--- config.mk ---
export PLATFORM = asap7
export DESIGN_NAME = sum_accumulator
export DESIGN_NICKNAME = d
export VERILOG_FILES = /design/src/rtl/sum_acc_pkg.sv /design/src/rtl/sum_accumulator.sv
export SDC_FILE = /design/constraint.sdc
export NUM_CORES = 1
export LEC_CHECK = 0
export BUFFER_PORTS_ARGS = -buffer_cell BUFx3_ASAP7_75t_R
export CAP_MARGIN = 15
export CORE_MARGIN = 2
export CORE_UTILIZATION = 25
export CORNER = TC
export DETAILED_ROUTE_END_ITERATION = 10
export PLACE_DENSITY = 0.48
export RECOVER_POWER = 50
export SLEW_MARGIN = 20
export SYNTH_ARGS = -nofsm -noshare
export SYNTH_HDL_FRONTEND = slang
export SYNTH_SLANG_ARGS = --single-unit
--- constraint.sdc ---
# times in ps, capacitances in fF
create_clock -name clk -period 260 [get_ports clk]
set_clock_uncertainty 5 [all_clocks]
set_input_delay 26 -clock clk [delete_from_list [all_inputs] [get_ports clk]]
set_output_delay 26 -clock clk [all_outputs]
set_load 0.5 [all_outputs]
--- src/rtl/sum_acc_pkg.sv ---
// Shared types and helpers for the sum_accumulator block-sum stage.
package sum_acc_pkg;

  typedef enum logic {
    ACCUM = 1'b0,
    HOLD  = 1'b1
  } state_e;

  // Full-growth width: N samples of L bits need log2(N) extra bits.
  function automatic int acc_width(input int l, input int n);
    return l + $clog2(n);
  endfunction

endpackage

--- src/rtl/sum_accumulator.sv ---
// Accumulates N consecutive signed sums into a full-growth total on a valid/ready output.
// Optional window mean output out_avg is enabled by defining SUM_ACC_AVG_EN.
module sum_accumulator
  import sum_acc_pkg::*;
#(
  parameter  int L  = 4,
  parameter  int N  = 8,
  localparam int AW = acc_width(L, N)
) (
  input  logic                 clk,
  input  logic                 rst_n,
  input  logic                 in_valid,
  output logic                 in_ready,
  input  logic signed [L-1:0]  in_sum,
  output logic                 out_valid,
  input  logic                 out_ready,
  output logic signed [AW-1:0] out_acc
`ifdef SUM_ACC_AVG_EN
  ,
  output logic signed [L-1:0]  out_avg
`endif
);

  localparam int             CW   = $clog2(N);
  localparam logic [CW-1:0]  LAST = CW'(N - 1);

  state_e                state_q, state_d;
  logic signed [AW-1:0]  acc_q, acc_d;
  logic        [CW-1:0]  cnt_q, cnt_d;
  logic                  out_valid_q, out_valid_d;
  logic signed [AW-1:0]  out_acc_q, out_acc_d;

  logic                  transfer;
  logic signed [AW-1:0]  sum_ext;
  logic signed [AW-1:0]  sum_total;

  // Gated by rst_n so the block never advertises readiness while held in reset.
  assign in_ready  = rst_n && (state_q == ACCUM);
  assign transfer  = in_valid && in_ready;
  assign sum_ext   = AW'(in_sum);
  assign sum_total = acc_q + sum_ext;

  always_comb begin
    // NOTE: every next-state signal gets its hold value first so no path leaves one unassigned (no latches).
    state_d     = state_q;
    acc_d       = acc_q;
    cnt_d       = cnt_q;
    out_valid_d = out_valid_q;
    out_acc_d   = out_acc_q;

    unique case (state_q)
      ACCUM: begin
        if (transfer) begin
          if (cnt_q == LAST) begin
            out_acc_d   = sum_total;
            acc_d       = '0;
            cnt_d       = '0;
            out_valid_d = 1'b1;
            state_d     = HOLD;
          end else begin
            acc_d = sum_total;
            cnt_d = cnt_q + CW'(1);
          end
        end
      end
      HOLD: begin
        if (out_valid_q && out_ready) begin
          out_valid_d = 1'b0;
          state_d     = ACCUM;
        end
      end
      default: state_d = ACCUM;
    endcase
  end

  // NOTE: sequential state uses non-blocking assignments so all registers update together at the edge.
  always_ff @(posedge clk) begin
    if (!rst_n) begin
      state_q     <= ACCUM;
      acc_q       <= '0;
      cnt_q       <= '0;
      out_valid_q <= 1'b0;
      out_acc_q   <= '0;
    end else begin
      state_q     <= state_d;
      acc_q       <= acc_d;
      cnt_q       <= cnt_d;
      out_valid_q <= out_valid_d;
      out_acc_q   <= out_acc_d;
    end
  end

  assign out_valid = out_valid_q;
  assign out_acc   = out_acc_q;

`ifdef SUM_ACC_AVG_EN
  logic signed [L-1:0] avg_q, avg_d;

  // Dropping the low log2(N) bits is an arithmetic shift: the mean floors toward -inf.
  always_comb begin
    avg_d = avg_q;
    if (state_q == ACCUM && transfer && cnt_q == LAST) begin
      avg_d = sum_total[AW-1:CW];
    end
  end

  always_ff @(posedge clk) begin
    if (!rst_n) begin
      avg_q <= '0;
    end else begin
      avg_q <= avg_d;
    end
  end

  assign out_avg = avg_q;
`endif

endmodule

==> flow_metrics.env, run 1 <==
export IMPL_grtUsageTotal_pct=2.767
export IMPL_timing_fmax_mhz=3765
export IMPL_ant_nets=0
export IMPL_drtPass1Iterations=3
export IMPL_vias_per_cell=5.541
export IMPL_grt_first_pass_wirelength_um=539
export IMPL_rows=29
export IMPL_status="finished, violations left"
export IMPL_p_sw_share_pct=26.94
export IMPL_crit_fanout=3
export IMPL_clock_sinks=19
export IMPL_syn_to_final_growth_pct=24.32
export IMPL_p_comb_share_pct=22.5
export IMPL_vias=1208
export IMPL_maxCapViolations=0
export IMPL_diodes=0
export IMPL_synth_top_area_share_pct=33.36
export IMPL_max_slew_margin_pct=78.25
export IMPL_die_width_um=12.15
export IMPL_slowest_stage="DFFHQNx1"
export IMPL_pwr_share_seq_pct=48.5
export IMPL_fin_ws_ps=-5.579
export IMPL_yosysMostFrequentCell="INVx1"
export IMPL_drt_initial_drc_count=35
export IMPL_syn_area_per_cell_um2=0.1258
export IMPL_worst_path_largest_cell_delay_ps=59
export IMPL_p_clk_share_pct=28.9
export IMPL_place_gp_congestion=0.5293
export IMPL_synth_common_cells="INVx1, DFFHQNx1, AND3x1"
export IMPL_end_kind="register"
export IMPL_dpl_hpwl_um=268.7
export IMPL_hold_class="primary input to register"
export IMPL_clock_latency_ps=48
export IMPL_yosysSeqAreaShare_pct=33.36
export IMPL_period_share_pct=102.1
export IMPL_ir_drop_v=0.002370
export IMPL_wl_per_cell_um=1.564
export IMPL_setup_viol=3
export IMPL_grt_overflow=0
export IMPL_syn_num_nets=141
export IMPL_violations="setup timing"
export IMPL_synth_cell_type_count=34
export IMPL_hold_viol=0
export IMPL_cp_top_family="simple AND/OR/NAND/NOR gates"
export IMPL_synth_top_area_cell="DFFHQNx1"
export IMPL_grt_pass1_vias=1168
export IMPL_finalCriticalPeriod_ps=265.6
export IMPL_drive_gt1_share_pct=46.25
export IMPL_htreeDepth=1
export IMPL_final_max_slew_violation_count=0
export IMPL_synth_ff_latch_count=19
export IMPL_rrSetupSlack_ps=-6
export IMPL_port_buffers=16
export IMPL_wl_um=341
export IMPL_crit_chain="INVx1 -> AND2x2 -> FAx1 -> MAJx2 -> OR3x1 -> NAND2x1 -> AO221x1"
export IMPL_synthArstFlopShare_pct=0
export IMPL_fillCellCount=322
export IMPL_dieHeight_um=12.15
export IMPL_synthTopCellsByArea="DFFHQNx1, AND3x1, AND2x2, INVx1, XNOR2x2"
export IMPL_clk_pin_slew_ps=36
export IMPL_worstSetupStartpointType="register"
export IMPL_rr_startpoint="acc_q[0]"
export IMPL_design_core_area_um2=63.00
export IMPL_die_area_um2=147.6
export IMPL_grt_max_degree=13
export IMPL_power_internal_mw=0.1422
export IMPL_cts_resized=0
export IMPL_required_ps=291
export IMPL_synthCells=132
export IMPL_synth_top_flop_cell="DFFHQNx1"
export IMPL_critPathBufInv=1
export IMPL_yosys_warnings=1
export IMPL_start_util_pct=26.36
export IMPL_syn_area_um2=16.61
export IMPL_worstMarginPinSlew_ps=69.59
export IMPL_grt_setup_unrepaired="yes"
export IMPL_worstSetupPathType="register to register"
export IMPL_cp_arrival_ps=296
export IMPL_dp_slack_ps=-0.4832
export IMPL_netSwitchingPower_mw=0.05245
export IMPL_final_nets=170
export IMPL_drc=0
export IMPL_numCtsBuffers=3
export IMPL_cts_tree="built"
export IMPL_crit_path_start="acc_q[0]"
export IMPL_p_per_area_nw_per_um2=9432
export IMPL_p_leak_nw=18.63
export IMPL_hp_start="rst_n"
export IMPL_power_mw=0.1947
export IMPL_root_buffer="BUFx2"
export IMPL_cts_max_path_buffers=2
export IMPL_io_pins=17
-- final timing paths --
path	to	depth (start not counted)
setup reg to reg	acc_q[6]	7
hold reg to reg	cnt_q[2]	2
setup / recovery	acc_q[6]	7
hold / removal	cnt_q[2]	3
-- cells by family (layout without fill, tap and decap cells) --
kind of cell / count (synthesis) / in the layout / synth area share (%)
flops: 19 / 19 / 33.36
compound gates: 27 / 27 / 20.98
simple gates: 49 / 49 / 27.48
xor+xnor: 7 / 7 / 6.848
buf+inv: 27 / 55 / 8.516
fa+ha+maj: 3 / 3 / 2.809
-- layout make-up --
cell class | count | area, um^2 | area share [%]
flip-flops and latches | 19 | 5.540 | 26.84
well taps | 58 | 1.691 | 8.192
repair buffers | 28 | 2.304 | 11.16
multi-input cells | 86 | 9.652 | 46.75
clock buffers | 4 | 0.4228 | 2.048
inverters | 23 | 1.035 | 5.014
-- power by group through the flow --
stage	Sequential [mW]	Combinational, mW	Clock [mW]
5_1_grt	0.0948	0.0458	0.0599
4_1_cts	0.0945	0.0431	0.0581
3_5_place_dp	0.0984	0.0428	0
2_1_floorplan	0.0980	0.0336	0
3_3_place_gp	0.0983	0.0421	0
6_report	0.0945	0.0439	0.0563
-- stage by stage --
stage	hold slack (ps)	cells	setup TNS, ps	utilization [%]	cell area (um^2)
after floorplan	44.57	132	-10.69	-	16.61
after global placement	50.87	210	0	31.78	20.02
after detailed placement	51.92	210	-0.4832	31.78	20.02
after CTS	8.261	215	-1.607	32.56	20.51
after global routing	8.475	218	-30.22	32.77	20.65
final	9.919	218	-6.618	32.77	20.65
-- cells in the final DEF, fill, tap and decap left out, types with 2 or more instances in the layout --
cell,Yosys,routed
AND3x1,13,13
OA21x2,8,8
AO21x1,5,5
AND2x2,12,12
OR3x1,4,4
INVx1,22,22
MAJx2,2,2
OA211x2,2,2
AO221x1,3,3
NOR2x1,3,3
XNOR2x2,6,6
DFFHQNx1,19,19
NAND2x1,5,5
BUFx3,1,18
OR2x2,3,3
BUFx2,2,13
AND4x1,5,5
-- repair_timing --
action,in CTS,in global routing
endpoints found under the hold margin,3,0
setup buffers,0,3
endpoints found under the setup margin,1,3
pin swaps,0,7
hold buffers,1,0
-- per-layer routing --
layer	part of all wire [%]	up-vias	wire length (um)	track usage, %
M1	-	501	-	-
M2	43	661	147	6.001
M3	48	37	164	5.398
M4	6.7	9	23	1.548
M5	1.5	0	5	0.4933
M6	0	0	0	0
M7	0	-	0	0
-- state kept, by name, indices dropped and copies added, names as in the netlist --
register and flops:
acc_q 7, out_acc 7, cnt_q 3, out_valid 1, state_q 1
-- worst register-to-register path, stage by stage (launching register included) --
cell and delay [ps]:
DFFHQNx1 59, INVx1 16, AND2x2 24, FAx1 23, MAJx2 40, OR3x1 39
NAND2x1 18, AO221x1 32
No activity file was read; power rests on OpenSTA's default activity.
==> inputs of run 2 (changes only) <==
PLACE_DENSITY = 0.47   (was 0.48)
SKIP_CTS_REPAIR_TIMING = 1   (was default)
clock period = 290 ps   (was 260 ps; I/O delays follow)
==> flow_metrics.env, run 2 (same netlist as run 1, synthesis figures left out) <==
export IMPL_slowest_stage="DFFHQNx1"
export IMPL_drc=0
export IMPL_post_route_cell_area_um2=19.71
export IMPL_timing_fmax_mhz=3644
export IMPL_layout_common_cells="INVx1, DFFHQNx1, AND3x1, BUFx2, AND2x2"
export IMPL_worst_path_largest_cell_delay_ps=61
export IMPL_regArea_um2=5.540
export IMPL_fin_cells=208
export IMPL_final_max_slew_violation_count=0
export IMPL_cts_tree="built"
export IMPL_grt_setup_unrepaired="no"
export IMPL_crit_fanout=4
export IMPL_crit_path_start="acc_q[1]"
export IMPL_power_mw=0.1707
export IMPL_drtPass1Iterations=4
export IMPL_finalCriticalPeriod_ps=274.4
export IMPL_critPathBufInv=1
export IMPL_rows=29
export IMPL_vias_per_cell=5.447
export IMPL_fillCellCount=307
export IMPL_io_pins=17
export IMPL_die_width_um=12.15
export IMPL_rrSetupSlack_ps=16
export IMPL_ant_nets=0
export IMPL_place_gp_congestion=0.5290
export IMPL_clock_sinks=19
export IMPL_placedInstanceArea_um2=19.49
export IMPL_maxCapViolations=0
export IMPL_worstSetupPathType="register to register"
export IMPL_placed_cells=204
export IMPL_p_per_area_nw_per_um2=8660
export IMPL_grt_first_pass_wirelength_um=524
export IMPL_setup_viol=0
export IMPL_htreeDepth=1
export IMPL_max_slew_margin_pct=72.02
export IMPL_final_nets=160
export IMPL_root_buffer="BUFx2"
export IMPL_clk_pin_slew_ps=37
export IMPL_grt_overflow=0
export IMPL_port_buffers=16
export IMPL_cp_arrival_ps=305
export IMPL_setup_tns_ps=0
export IMPL_grt_max_degree=23
export IMPL_wl_per_cell_um=1.563
export IMPL_clock_latency_ps=47
export IMPL_dpl_hpwl_um=247.2
export IMPL_rr_worst_depth=6
export IMPL_period_share_pct=94.63
export IMPL_crit_cells=6
export IMPL_p_leak_nw=16.98
export IMPL_end_kind="register"
export IMPL_critPathCapture="acc_q[6]"
export IMPL_wl_um=325
export IMPL_ir_drop_v=0.002287
export IMPL_required_ps=321
export IMPL_grtUsageTotal_pct=2.711
export IMPL_drive_gt1_share_pct=42.00
export IMPL_dieHeight_um=12.15
export IMPL_design_core_area_um2=63.00
export IMPL_vias=1133
export IMPL_rr_endpoint="acc_q[6]"
export IMPL_start_util_pct=26.36
export IMPL_syn_to_final_growth_pct=18.70
export IMPL_cts_max_path_buffers=2
export IMPL_worstMarginPinSlew_ps=89.52
export IMPL_numCtsBuffers=3
export IMPL_hold_class="primary input to register"
export IMPL_status="finished clean"
export IMPL_diodes=0
export IMPL_hold_viol=0
export IMPL_final_common_cell="INVx1"
export IMPL_grt_pass1_vias=1106
export IMPL_die_area_um2=147.6
export IMPL_multi_input_area_um2=9.594
export IMPL_cp_top_family="adder cells"
export IMPL_crit_chain="INVx1 -> FAx1 -> MAJx2 -> OR3x1 -> NAND2x1 -> AO221x1"
export IMPL_drt_initial_drc_count=44
export IMPL_worstSetupStartpointType="register"
export IMPL_rr_startpoint="acc_q[1]"
==> run 2: cell count changes in the layout (fill, tap and decap cells not counted), sizes merged <==
cell / before / now
BUF: 32 / 22
==> run 2: final cells by class <==
class,instances,share of cell area (%)
multi-input cells,86,48.67
well taps,58,8.580
flip-flops and latches,19,28.11
inverters,23,5.251
repair buffers,18,7.249
clock buffers,4,2.145
==> run 2: worst min path at each step <==
stage / start / to / slack (ps) / depth (start not counted)
detailed placement: cnt_q[2] / cnt_q[2] / 60 / 2
floorplan: in_sum[0] / acc_q[0] / 48 / 2
CTS: rst_n / acc_q[3] / 7 / 2
global placement: cnt_q[2] / cnt_q[2] / 60 / 2
global route: rst_n / acc_q[3] / 10 / 2
finish: rst_n / acc_q[3] / 10 / 2
==> run 2: metal layers <==
metal / up-vias / GRT usage (%) / wire length, um
M4: 8 / 1.708 / 31
M1: 481 / - / -
M7: - / 0 / 0
M5: 0 / 0.7125 / 9
M6: 0 / 0 / 0
M2: 588 / 5.929 / 141
M3: 56 / 4.930 / 143
==> run 2: report_power, final <==
group	switching, mW	internal [mW]	total (mW)	leakage (nW)
clock network	0.0252	0.0251	0.0503	0.512
registers	0.00386	0.0813	0.0852	4.19
logic	0.0166	0.0186	0.0352	12.3
==> run 2: stage by stage <==
stage | hold slack (ps) | worst slack [ps] | utilization (%)
2_1_floorplan | 47.57 | 16.77 | -
3_3_place_gp | 60.18 | 21.94 | 30.94
3_5_place_dp | 60.12 | 16.87 | 30.94
4_1_cts | 7.310 | 15.62 | 31.61
5_1_grt | 9.738 | 7.379 | 31.29
6_report | 9.756 | 15.57 | 31.29
==> inputs of run 3 (changes only) <==
ABC_CLOCK_PERIOD_IN_PS = 290   (was default)
GPL_TIMING_DRIVEN = 0   (was default)
==> flow_metrics.env, run 3 (same netlist as run 1, synthesis figures left out) <==
export IMPL_status="finished clean"
export IMPL_max_slew_margin_pct=82.12
export IMPL_required_ps=320
export IMPL_setup_viol=0
export IMPL_grt_pass1_vias=1109
export IMPL_grt_max_degree=11
export IMPL_htreeDepth=1
export IMPL_fin_ws_ps=5.382
export IMPL_maxCapViolations=0
export IMPL_p_leak_nw=17.34
export IMPL_drc=0
export IMPL_rows=29
export IMPL_dpl_hpwl_um=256.3
export IMPL_grtUsageTotal_pct=2.697
export IMPL_period_share_pct=98.14
export IMPL_fin_cells=211
export IMPL_clk_pin_slew_ps=35
export IMPL_place_gp_congestion=0.5181
export IMPL_die_area_um2=147.6
export IMPL_dp_slack_ps=0.3944
export IMPL_m4_length_um=32
export IMPL_worstMarginPinSlew_ps=57.22
export IMPL_vias_per_cell=5.730
export IMPL_dieHeight_um=12.15
export IMPL_rr_worst_depth=7
export IMPL_routed_wl_m3_um=150
export IMPL_diodes=0
export IMPL_clock_latency_ps=47
export IMPL_cts_max_path_buffers=2
export IMPL_post_route_cell_area_um2=19.93
export IMPL_grt_setup_unrepaired="yes"
export IMPL_die_width_um=12.15
export IMPL_timing_fmax_mhz=3513
export IMPL_placedInstanceArea_um2=19.70
export IMPL_root_buffer="BUFx2"
export IMPL_hold_class="primary input to register"
export IMPL_placed_cells=206
export IMPL_wl_per_cell_um=1.555
export IMPL_drt_initial_drc_count=27
export IMPL_fillCellCount=327
export IMPL_ant_nets=0
export IMPL_syn_to_final_growth_pct=20.02
export IMPL_wl_um=328
export IMPL_hold_viol=0
export IMPL_port_buffers=16
export IMPL_hold_depth=3
export IMPL_cp_arrival_ps=314
export IMPL_holdWs_ps=11.78
export IMPL_rrSetupSlack_ps=5
export IMPL_grt_overflow=0
export IMPL_worstSetupStartpointType="register"
export IMPL_numCtsBuffers=3
export IMPL_worstSetupPathType="register to register"
export IMPL_start_util_pct=26.36
export IMPL_design_core_area_um2=63.00
export IMPL_layout_common_cells="INVx1, DFFHQNx1, BUFx2"
export IMPL_ir_drop_v=0.001740
export IMPL_cts_tree="built"
export IMPL_drive_gt1_share_pct=43.79
export IMPL_final_common_cell="INVx1"
export IMPL_io_pins=17
export IMPL_drtPass1Iterations=4
export IMPL_crit_fanout=4
export IMPL_clock_sinks=19
export IMPL_m2_length_um=136
export IMPL_end_kind="register"
export IMPL_finalCriticalPeriod_ps=284.6
export IMPL_final_nets=163
export IMPL_vias=1209
export IMPL_grt_first_pass_wirelength_um=518
export IMPL_final_max_slew_violation_count=0
export IMPL_p_per_area_nw_per_um2=8065
## run 3: cell types whose count changed in the layout (fill, tap and decap cells not counted)
cell / change
BUFx6f: +1
BUFx10: -1
NAND2x2: +1
BUFx2: +3
NAND2x1: -1
## run 3: where the power goes
group / total (mW) / leakage, nW / internal [mW] / switching, mW
clock network: 0.0390 / 0.273 / 0.0141 / 0.0249
logic: 0.0369 / 12.9 / 0.0194 / 0.0175
registers: 0.0848 / 4.19 / 0.0813 / 0.00349
total: 0.161 / 17.3 / 0.115 / 0.0459
## run 3: metal layers
| layer | share of wire (%) | track usage [%] | vias to the layer above |
|---|---|---|---|
| M7 | 0 | 0 | - |
| M6 | 0 | 0 | 0 |
| M5 | 2.4 | 0.7673 | 0 |
| M4 | 9.8 | 1.789 | 8 |
| M3 | 46 | 4.930 | 64 |
| M2 | 41 | 5.743 | 649 |
| M1 | - | - | 488 |
## run 3: final timing paths
kind / from / end
max: acc_q[0] / acc_q[6]
min: in_sum[0] / acc_q[0]
max reg2reg: acc_q[0] / acc_q[6]
min reg2reg: cnt_q[2] / cnt_q[2]
## run 3: critical path: stages, from the launching register on
cell and delay, ps:
DFFHQNx1 70, INVx1 22, AND2x2 25, FAx1 22
MAJx2 40, OR3x1 38, NAND2x1 17, AO221x1 32
## run 3: cell type report
type,instances,area [um^2],area share (%)
well taps,58,1.691,8.486
inverters,23,1.035,5.194
clock buffers,4,0.2916,1.463
repair buffers,17,1.356,6.803
flip-flops and latches,19,5.540,27.80
plain buffers,4,0.3645,1.829
multi-input cells,86,9.652,48.43
## run 3: stage by stage
stage	power, mW	util, %	TNS (ps)
3_5_place_dp	0.1251	31.27	0
6_report	0.1607	31.64	0
4_1_cts	0.1620	31.73	-1.282
5_1_grt	0.1655	31.64	-2.664
3_3_place_gp	0.1248	31.27	0
2_1_floorplan	0.1180	-	0
